**config.mk**
```make
export PLATFORM = ihp-sg13g2
export DESIGN_NAME = v16_pulse_generator
export DESIGN_NICKNAME = d
export VERILOG_FILES = /design/src/rtl/v16_pulse_generator.sv
export SDC_FILE = /design/constraint.sdc
export NUM_CORES = 1
export LEC_CHECK = 0
export BUFFER_PORTS_ARGS = -buffer_cell sg13g2_buf_2
export CAP_MARGIN = 15
export CORE_UTILIZATION = 45
export DETAILED_ROUTE_END_ITERATION = 10
export PLACE_DENSITY = 0.69
export SETUP_SLACK_MARGIN = 0.4
export SLEW_MARGIN = 40
export SYNTH_ARGS = -nofsm -noshare
export SYNTH_HDL_FRONTEND = slang
export SYNTH_SLANG_ARGS = --single-unit
```
**constraint.sdc**
```tcl
create_clock -name clk -period 3.8 [get_ports clk]
set_clock_uncertainty 0.05 [all_clocks]
set_input_delay 0.38 -clock clk [delete_from_list [all_inputs] [get_ports clk]]
set_output_delay 0.38 -clock clk [all_outputs]
set_load 0.02 [all_outputs]
```
**src/rtl/v16_pulse_generator.sv**
```systemverilog
// -----------------------------------------------------------------------------
// v16_pulse_generator
//
// Synthetic detector-pulse source for the v16 shaping filter. It produces an
// ADC-format sample stream made of a constant pedestal plus, for every
// accepted trigger, a linear rise over 2^RISE_SHIFT cycles followed by an
// exponential decay. A trigger accepted while a pulse is decaying stacks on
// top of the remaining tail (pile-up).
//
// Ports:
//   clk         clock
//   reset       asynchronous, active-low reset
//   trig_valid  request to start a pulse
//   trig_amp    pulse amplitude in ADC counts, sampled with trig_valid
//   trig_ready  trigger can be accepted this cycle (low only while rising)
//   adc_data    registered sample stream: BASELINE + pulse, clamped
//   busy        a pulse is in progress
//   pulse_cnt   number of accepted triggers, wraps
//
// state   | meaning
// --------+------------------------------------------------------------
// S_IDLE  | no pulse, accumulator held at zero, waiting for a trigger
// S_RISE  | adding step to the accumulator once per cycle, triggers blocked
// S_DECAY | exponential tail; a new trigger restarts the rise on top of it
// -----------------------------------------------------------------------------
module v16_pulse_generator #(
    parameter int ADC_W       = 12,
    parameter int BASELINE    = 100,
    parameter int FRAC        = 8,
    parameter int RISE_SHIFT  = 2,
    parameter int DECAY_SHIFT = 4,
    parameter int CNT_W       = 16
) (
    input  logic             clk,
    input  logic             reset,
    input  logic             trig_valid,
    input  logic [ADC_W-1:0] trig_amp,
    output logic             trig_ready,
    output logic [ADC_W-1:0] adc_data,
    output logic             busy,
    output logic [CNT_W-1:0] pulse_cnt
);

    // One spare integer bit above ADC_W so pile-up can exceed full scale
    // before the output clamp kicks in.
    localparam int ACC_W    = ADC_W + FRAC + 1;
    localparam int INT_W    = ACC_W - FRAC;
    localparam int RC_W     = (RISE_SHIFT > 0) ? RISE_SHIFT : 1;
    localparam int RISE_LEN = 1 << RISE_SHIFT;

    localparam logic [RC_W-1:0]  RISE_LAST = RC_W'(RISE_LEN - 1);
    localparam logic [ACC_W-1:0] ACC_MAX   = '1;
    localparam logic [INT_W:0]   BASE_EXT  = (INT_W + 1)'(BASELINE);
    localparam logic [INT_W:0]   ADC_MAX   = (INT_W + 1)'((1 << ADC_W) - 1);

    typedef enum logic [1:0] {
        S_IDLE,
        S_RISE,
        S_DECAY
    } state_t;

    state_t           state_q,     state_d;
    logic [ACC_W-1:0] acc_q,       acc_d;
    logic [ACC_W-1:0] step_q,      step_d;
    logic [RC_W-1:0]  rise_cnt_q,  rise_cnt_d;
    logic [ADC_W-1:0] adc_data_q,  adc_data_d;
    logic [CNT_W-1:0] pulse_cnt_q, pulse_cnt_d;

    logic             accept;
    logic [ACC_W-1:0] step_new;
    logic [ACC_W:0]   acc_sum;
    logic [ACC_W-1:0] acc_sat;
    logic [ACC_W-1:0] acc_decay;
    logic             acc_int_zero;
    logic [INT_W:0]   adc_sum;

    assign trig_ready = (state_q != S_RISE);
    assign accept     = trig_valid & trig_ready;

    // Amplitude spread evenly across the rise: amp * 2^FRAC / 2^RISE_SHIFT.
    assign step_new = {{(ACC_W - ADC_W){1'b0}}, trig_amp} << (FRAC - RISE_SHIFT);

    assign acc_sum      = {1'b0, acc_q} + {1'b0, step_q};
    assign acc_sat      = acc_sum[ACC_W] ? ACC_MAX : acc_sum[ACC_W-1:0];
    assign acc_decay    = acc_q - (acc_q >> DECAY_SHIFT);
    assign acc_int_zero = (acc_q[ACC_W-1:FRAC] == '0);

    assign adc_sum = {1'b0, acc_q[ACC_W-1:FRAC]} + BASE_EXT;

    always_comb begin
        state_d     = state_q;
        acc_d       = acc_q;
        step_d      = step_q;
        rise_cnt_d  = rise_cnt_q;
        pulse_cnt_d = pulse_cnt_q;
        adc_data_d  = (adc_sum > ADC_MAX) ? ADC_MAX[ADC_W-1:0] : adc_sum[ADC_W-1:0];

        case (state_q)
            S_IDLE: begin
                acc_d = '0;
                if (accept) begin
                    step_d      = step_new;
                    rise_cnt_d  = '0;
                    pulse_cnt_d = pulse_cnt_q + CNT_W'(1);
                    state_d     = S_RISE;
                end
            end
            S_RISE: begin
                acc_d      = acc_sat;
                rise_cnt_d = rise_cnt_q + RC_W'(1);
                if (rise_cnt_q == RISE_LAST) begin
                    state_d = S_DECAY;
                end
            end
            S_DECAY: begin
                // A new trigger wins over decay so the tail is carried over
                // intact into the next rise.
                if (accept) begin
                    step_d      = step_new;
                    rise_cnt_d  = '0;
                    pulse_cnt_d = pulse_cnt_q + CNT_W'(1);
                    state_d     = S_RISE;
                end else if (acc_int_zero) begin
                    acc_d   = '0;
                    state_d = S_IDLE;
                end else begin
                    acc_d = acc_decay;
                end
            end
            default: begin
                acc_d   = '0;
                state_d = S_IDLE;
            end
        endcase
    end

    always_ff @(posedge clk or negedge reset) begin
        if (!reset) begin
            state_q     <= S_IDLE;
            acc_q       <= '0;
            step_q      <= '0;
            rise_cnt_q  <= '0;
            adc_data_q  <= ADC_W'(BASELINE);
            pulse_cnt_q <= '0;
        end else begin
            state_q     <= state_d;
            acc_q       <= acc_d;
            step_q      <= step_d;
            rise_cnt_q  <= rise_cnt_d;
            adc_data_q  <= adc_data_d;
            pulse_cnt_q <= pulse_cnt_d;
        end
    end

    assign adc_data  = adc_data_q;
    assign busy      = (state_q != S_IDLE);
    assign pulse_cnt = pulse_cnt_q;

endmodule

```
# After elaboration in Yosys (flattened, before gate mapping)

Index checks and enable logic that the tools add are counted.

Reduce and logical (&&, ||, !) cells: 8
$add $sub $neg: 5
Bitwise operators: 1
Magnitude comparators: 1
Muxes and demuxes: 12
Eq/ne operators: 9

Operator list:

| kind                                                                    | count |
|---|---|
| 21-bit two-way mux                                                      | 3 |
| 21-bit one-hot mux with 2 select lines                                  | 1 |
| 21-bit by 18-bit adder with 22-bit output                               | 1 |
| 21-bit by 17-bit subtractor with 21-bit output                          | 1 |
| 16-bit by 1-bit adder with 16-bit output (second input constant)        | 1 |
| 13-bit by 7-bit adder with 14-bit output (second input constant)        | 1 |
| 14-bit by 12-bit > comparator with 1-bit output (second input constant) | 1 |
| 13-bit logical NOT                                                      | 1 |
| 12-bit two-way mux                                                      | 1 |
| 2-bit two-way mux                                                       | 5 |
| 2-bit != test (second input constant)                                   | 3 |
| 2-bit one-hot mux with 3 select lines                                   | 1 |
| 2-bit equality test (second input constant)                             | 2 |
| 2-bit by 1-bit != test with 1-bit output (second input constant)        | 2 |
| 2-bit one-hot mux with 2 select lines                                   | 1 |
| 2-bit AND reduction                                                     | 2 |
| 2-bit nonzero test                                                      | 2 |
| 3-bit != test (second input constant)                                   | 1 |
| 3-bit AND reduction                                                     | 1 |
| 2-bit by 1-bit adder with 2-bit output (second input constant)          | 1 |
| 2-bit by 1-bit equality test with 1-bit output (second input constant)  | 1 |
| 2-bit logical NOT                                                       | 1 |
| 2-bit OR reduction                                                      | 1 |
| 1-bit AND                                                               | 1 |

Output and inout bits: 30
Register bits after elaboration: 65

# Logic depth before layout (Yosys ltp)

Gate-level depths: netlist of the first run.

Depth in word-level cells: 4
Mapped depth: 14
Gate-level depth less buffers: 10

# Least setup slack after synthesis of the first run

Ideal clock, no wire load.

Path kind: input to register
From: input trig_valid
To: register pulse_cnt_q[15], in the netlist pulse_cnt[15]
Path buffers: 3
Cell stages on the path: 13
Data required time: 3.626 ns
Setup time: 0.124 ns
Setup slack: 1.793 ns
Arrival: 1.833 ns
Cell sequence: buf_8 -> nor2b_2 -> buf_8 -> and3_1 -> buf_2 -> and4_1 -> and2_2 -> nand3_1 -> nor2_2 -> nand3_1 -> nor2_2 -> nand4_1 -> xnor2_1

Longest elaborated chain between the ends: 2

RTL lines:

| item                          | RTL line | text |
|---|---|---|
| start, declared               | 36       | `input logic trig_valid,` |
| 1-bit AND                     | 78       | `assign accept = trig_valid & trig_ready;` |
| 2-bit AND reduction (no line) | --       |  |
| end signal, assigned          | 151      | `pulse_cnt_q <= pulse_cnt_d;` |
| end, declared                 | 67       | `logic [CNT_W-1:0] pulse_cnt_q, pulse_cnt_d;` |

Every way passes these cells.
A chain may end at the register's enable or synchronous reset.

# Final worst setup path of the first run

From: register acc_q[10]
To: register acc_q[12]

Longest elaborated chain between the ends: 4

RTL lines:

| item                                                                                        | RTL line | text |
|---|---|---|
| start, declared                                                                             | 63       | `logic [ACC_W-1:0] acc_q, acc_d;` |
| start signal, assigned                                                                      | 140      | `acc_q <= '0;` |
| start signal, assigned                                                                      | 147      | `acc_q <= acc_d;` |
| 21-bit by 17-bit subtractor with 21-bit output / 13-bit logical NOT (equally long branches) | 85, 86   |  |
| 21-bit two-way mux                                                                          | 123      | `end else if (acc_int_zero) begin` |
| 21-bit two-way mux                                                                          | 118      | `if (accept) begin` |
| 21-bit one-hot mux with 2 select lines (*)                                                  | 98       | `case (state_q)` |

Mark *: on every way between the ends. The rest lies on a longest branch, timed or not. The select of a mux whose other input is x is not followed.

==> flow_summary.toml, run 1 <==
[min_path]
whs_endpoint = "step_q[9]"
min_path_cells = 3
hp-class = "input port to flip-flop"
min_from = "trig_amp[3]"

[setup_path]
max_stage_delay_ns = 0.24
ff2ff_path_depth = 12
critPathTopFamily = "simple AND/OR/NAND/NOR gates"
crit_top_cell = "buf_1"
path_buf_inv = 3
r2r-end = "acc_q[12]"
required_ns = 3.95
ff2ff_setup_slack_ns = 1.50
crit_fanout = 8
crit_type = "flip-flop to flip-flop"
r2r-start = "acc_q[10]"
end_kind = "flip-flop"
crit_slowest_cell = "nor4_1"
start_kind = "flip-flop"
critPathArrivalTime_ns = 2.45
crit_chain = "buf_1 -> buf_1 -> inv_1 -> a221oi_1 -> or4_1 -> a21oi_1 -> nor4_1 -> nor3_2 -> o21ai_1 -> xor2_1 -> nand3b_1 -> nand4_1"

[sta]
slew-limit-headroom = 0.818
finalHoldViolCount = 0
timing.fmax_mhz = 435
fin_ws_ns = 1.50
worst_pin_slew_ns = 0.455
finalMaxSlewViolations = 0
finalCriticalPeriod_ns = 2.30
post-route-period-util = 0.605
setup_viol = 0
drv_fanout = 1
rsz0062_at_grt = "no"
fin_setup_tns_ns = 0

[drt]
wl_metal4_um = 867
vias_per_cell = 6.66
drtPass1Iterations = 5
wl_per_cell_um = 25.7
drtAntennaViolNets = 0
dr_wl_metal3_um = 6860
vias = 4220
drc_errors = 0
drtIter0Drc = 396
routed_wl_um = 16300
metal2_length_um = 8510

[clocking]
numCtsBuffers = 17
clk_pin_slew_ns = 0.04
clk_latency_ns = 0.34
cts_tree = "done"
postCtsSetupBuffers = 0
ctsRootBufferMaster = "buf_4"
clockBufferDepth = 2
cts_max_level = 4
holdBufCountCts = 0
cts.sinks = 65
cts_resized = 0

[floorplan]
num_rows = 35
taps = 0
die-area_um2 = 28900
die-height_um = 170
initial_core_util = 0.462
core_um2 = 17800
die_x_um = 170
io_pins = 45

[logic_synthesis]
ys_ff_latch = 65
synth.top_cell.area_share = 0.388
synth_ff_type = "dfrbpq_1"
synth_area_leaders = "dfrbpq_1, xnor2_1, o21ai_1"
synthTopCellsByCount = "dfrbpq_1, o21ai_1, a21oi_1, nand2_1, xnor2_1"
syn_avg_cell_area_um2 = 14.5
yosysMostFrequentCell = "dfrbpq_1"
synth_warnings = 1
ys_seq_area_frac = 0.388
syn_nets = 580
synth_top_cell_by_area = "dfrbpq_1"
syn_area_um2 = 8210
syn-instance-count = 565
yosysUniqueCellTypes = 35

[placement]
port_buffers = 44
dp_hpwl_um = 12500
pre_cts_ws_ns = 1.59
place_congestion = 0.470

[grt]
grt_pass1_vias = 4092
use_metal2 = 0.201
grt_util_metal3 = 0.121
grt_pass1_wl_um = 26600
grt_busiest_layer = "Metal2"
grt_max_degree = 17
overflow = 0
use_metal4 = 0.00331
grt_usage = 0.0790
antenna_found_initial = 0

[finish]
syn_to_final_growth_pct = 8.93
fillers = 1025
diodes = 0
fin_util = 0.503
drive_gt1_frac = 0.110
final_nets = 636

[flow_run]
maxCapViolCount = 0

[run_status]
status = "complete, but fails checks"
failed_checks = "max-fanout violations"

[power]
cellPowerDensity_nw_per_um2 = 420
irDropWorstVdd_mv = 7.37
p_leak_nw = 601
registers in the layout (all words and copies together) (netlist names):
signal	count
acc_q	21
pulse_cnt	16
adc_data	12
step_q	12
rise_cnt_q	2
state_q	2
worst reg2reg max path: cells and delay by family (launching register included):
| kind | cells | stage delay (ns) |
|---|---|---|
| simple gates | 5 | 0.75 |
| buf+inv | 3 | 0.52 |
| compound gates | 3 | 0.47 |
| xor+xnor | 1 | 0.17 |
| flops | 1 | 0.22 |
logic make-up after synthesis:
group	synth area share
compound gates	0.176
xor+xnor	0.0973
simple gates	0.237
buf+inv	0.0752
mux	0.0265
flops	0.388
layout by cell type (no fill, tap or decap), drive strengths merged:
cell type and n:
nand4 13, or2 7, or4 5, nor2b 11
buf 105, or3 4, nand2 43, dfrbpq 65
inv 44, xor2 15, and4 2, nor4 3
xnor2 40, a22oi 11, and2 24, a21o 16
nand3b 3, nor3 20, mux2 12, nor2 36
o21ai 52, a21oi 42, a221oi 18, nand3 17
nand2b 19, and3 7
how the worst max path moves through the flow:
stage | end | cells after the start | start | slack, ns
6_report | acc_q[12] | 12 | acc_q[10] | 1.50
5_1_grt | acc_q[12] | 12 | acc_q[10] | 1.30
4_1_cts | acc_q[12] | 12 | acc_q[10] | 1.56
3_5_place_dp | acc_q[12] | 12 | acc_q[10] | 1.59
3_3_place_gp | pulse_cnt[15] | 11 | trig_valid | 1.64
2_1_floorplan | pulse_cnt[15] | 13 | trig_valid | 1.79
through the flow:
stage               hold slack, ns  std cells  cell area [um^2]  total power [mW]
finish                       0.161        634              8940              3.76
floorplan                    0.208        565              8210              2.82
global placement             0.225        602              8470              3.14
global route                 0.134        634              8940              4.02
detailed placement           0.228        602              8470              3.19
CTS                          0.145        634              8940              3.76
area by class of cell:
| type | count | area, um^2 | share of cell area |
|---|---|---|---|
| flip-flops and latches | 65 | 3180 | 0.356 |
| multi-input cells | 420 | 4410 | 0.493 |
| clock inverters | 15 | 81.6 | 0.00913 |
| repair buffers | 88 | 719 | 0.0804 |
| inverters | 29 | 158 | 0.0177 |
| clock buffers | 17 | 392 | 0.0438 |
where the power goes:
part	total, mW	switching (mW)	internal [mW]
registers	1.46	0.168	1.30
logic	1.75	0.999	0.748
clock network	0.546	0.217	0.329
total	3.76	1.38	2.37
routing by layer:
layer | up-vias | share of wire
Metal1 | 2122 | -
Metal2 | 1911 | 0.52
Metal3 | 183 | 0.42
Metal4 | 4 | 0.053
Metal5 | - | 0.0025
Note: power is estimated with default switching activity, not from simulation.
==> inputs of run 2 (changes only) <==
Clock period 3.8 ns to 2.39 ns, I/O delays scaled along.
==> run 2 against run 1 <==
Net effect:
- the flow still finishes with violations (max-fanout violations)
- combinational power rose by 66%
- clock power up 59%
- via count rose by 3.6%
- largest power group unchanged
==> flow_summary.toml, run 2 (synthesis results as in run 1) <==
[clocking]
numCtsBuffers = 17
clk_pin_slew_ns = 0.03
clockBufferDepth = 2
cts_max_level = 4
cts.sinks = 65
cts_tree = "done"
ctsRootBufferMaster = "buf_4"
clk_latency_ns = 0.33

[power]
power.net_switching_mw = 2.26
cellPowerDensity_nw_per_um2 = 667
p_clk_frac = 0.142
p_leak_nw = 581
p_seq_frac = 0.384
internal-power_mw = 3.86
netSwitchingFraction = 0.369
irDropWorstVdd_mv = 13.9
combPwrFrac = 0.474
p_total_mw = 6.12

[setup_path]
critPathArrivalTime_ns = 2.06
path_depth = 11
ff2ff_setup_slack_ns = 0.49
path_buf_inv = 2
r2r-end = "acc_q[10]"
required_ns = 2.55
crit_type = "flip-flop to flip-flop"
start_kind = "flip-flop"
crit_chain = "buf_2 -> o21ai_1 -> a21o_1 -> or4_1 -> buf_1 -> a21oi_1 -> o21ai_1 -> a21oi_2 -> and2_2 -> or4_1 -> mux2_1"
crit_fanout = 7
end_kind = "flip-flop"
critPathTopFamily = "compound AO/OA/AOI/OAI gates"
r2r-start = "acc_q[10]"
max_stage_delay_ns = 0.22
ff2ff_path_depth = 11
crit_slowest_cell = "dfrbpq_1"

[placement]
pre_cts_ws_ns = 0.327
place_congestion = 0.479
port_buffers = 44
dp_hpwl_um = 12600

[sta]
timing.fmax_mhz = 527
rsz0062_at_grt = "yes"
fin_ws_ns = 0.491
finalHoldViolCount = 0
post-route-period-util = 0.795
finalMaxSlewViolations = 0
slew-limit-headroom = 0.836
setup_viol = 0
finalCriticalPeriod_ns = 1.90
drv_fanout = 1
fin_setup_tns_ns = 0
worst_pin_slew_ns = 0.411

[floorplan]
taps = 0
initial_core_util = 0.462
die-area_um2 = 28900
die_x_um = 170
num_rows = 35
core_um2 = 17800
die-height_um = 170
io_pins = 45

[run_status]
failed_checks = "max-fanout violations"
status = "complete, but fails checks"

[finish]
final_nets = 654
regMostFlops = "acc_q"
fillers = 1052
fin_util = 0.516
layout_commonest_cell = "dfrbpq_1"
diodes = 0
final_cell_mix = "dfrbpq_1, buf_2, o21ai_1"
syn_to_final_growth_pct = 11.7
drive_gt1_frac = 0.147
largest_register_ffs = 21

[flow_run]
maxCapViolCount = 0

[drt]
vias = 4370
drtPass1Iterations = 5
drtIter0Drc = 350
wl_per_cell_um = 25.6
routed_wl_um = 16700
vias_per_cell = 6.70
drtAntennaViolNets = 0
drc_errors = 0

[min_path]
hp-class = "input port to flip-flop"
min_from = "trig_amp[8]"
min_path_cells = 3
whs_endpoint = "step_q[14]"

[grt]
grt_usage = 0.0802
overflow = 0
grt_pass1_wl_um = 26800
antenna_found_initial = 0
grt_max_degree = 17
use_metal4 = 0.00110
grt_pass1_vias = 4181
grt_busiest_layer = "Metal2"
use_metal2 = 0.214
grt_util_metal3 = 0.116
[run 2: final cells by class]
cell class,instances,area (um^2),share of cell area
multi-input combinational,420,4460,0.486
sequential,65,3190,0.348
timing repair buffer,106,891,0.0972
clock buffer,17,392,0.0427
inverter,29,158,0.0172
clock inverter,15,81.6,0.00890
[run 2: worst max-delay path by stage]
stage / start / endpoint
2_1_floorplan: trig_valid / pulse_cnt[15]
3_3_place_gp: acc_q[6] / acc_q[10]
3_5_place_dp: acc_q[6] / acc_q[10]
4_1_cts: acc_q[16] / acc_q[20]
5_1_grt: acc_q[10] / acc_q[10]
6_report: acc_q[10] / acc_q[10]
[run 2: layer usage]
metal / vias to the layer above / part of all wire / routed length (um)
Metal4: 6 / 0.069 / 1140
Metal2: 2000 / 0.52 / 8700
Metal5: - / 0.0020 / 33
Metal3: 206 / 0.41 / 6790
Metal1: 2158 / - / -
[run 2: per-stage QoR]
| stage | hold slack [ns] | cell area (um^2) | cells |
|---|---|---|---|
| finish | 0.0244 | 9170 | 652 |
| global route | 0.0103 | 9170 | 652 |
| CTS | 0.00145 | 8980 | 638 |
| detailed placement | 0.224 | 8480 | 604 |
| global placement | 0.222 | 8480 | 604 |
| floorplan | 0.208 | 8210 | 565 |
[run 2: timing repair]
action	CTS	global route
setup buffers	2	13
endpoints found under the hold margin	0	1
resized for setup	2	21
pin swaps	1	17
endpoints found under the setup margin	15	21
hold buffers	0	1
[run 2: power by group through the flow]
stage          Combinational (mW)  Clock (mW)  Sequential, mW
4_1_cts                      2.78       0.889            2.34
3_3_place_gp                 2.69           0            2.34
5_1_grt                      3.20       0.940            2.39
6_report                     2.90       0.866            2.35
3_5_place_dp                 2.75           0            2.35
2_1_floorplan                2.23           0            2.25
[run 2: worst reg2reg max path, stage delays in order, from the launching register on]
cell and delay, ns:
dfrbpq_1 0.22, buf_2 0.13, o21ai_1 0.13, a21o_1 0.17
or4_1 0.15, buf_1 0.09, a21oi_1 0.07, o21ai_1 0.18
a21oi_2 0.12, and2_2 0.15, or4_1 0.21, mux2_1 0.12
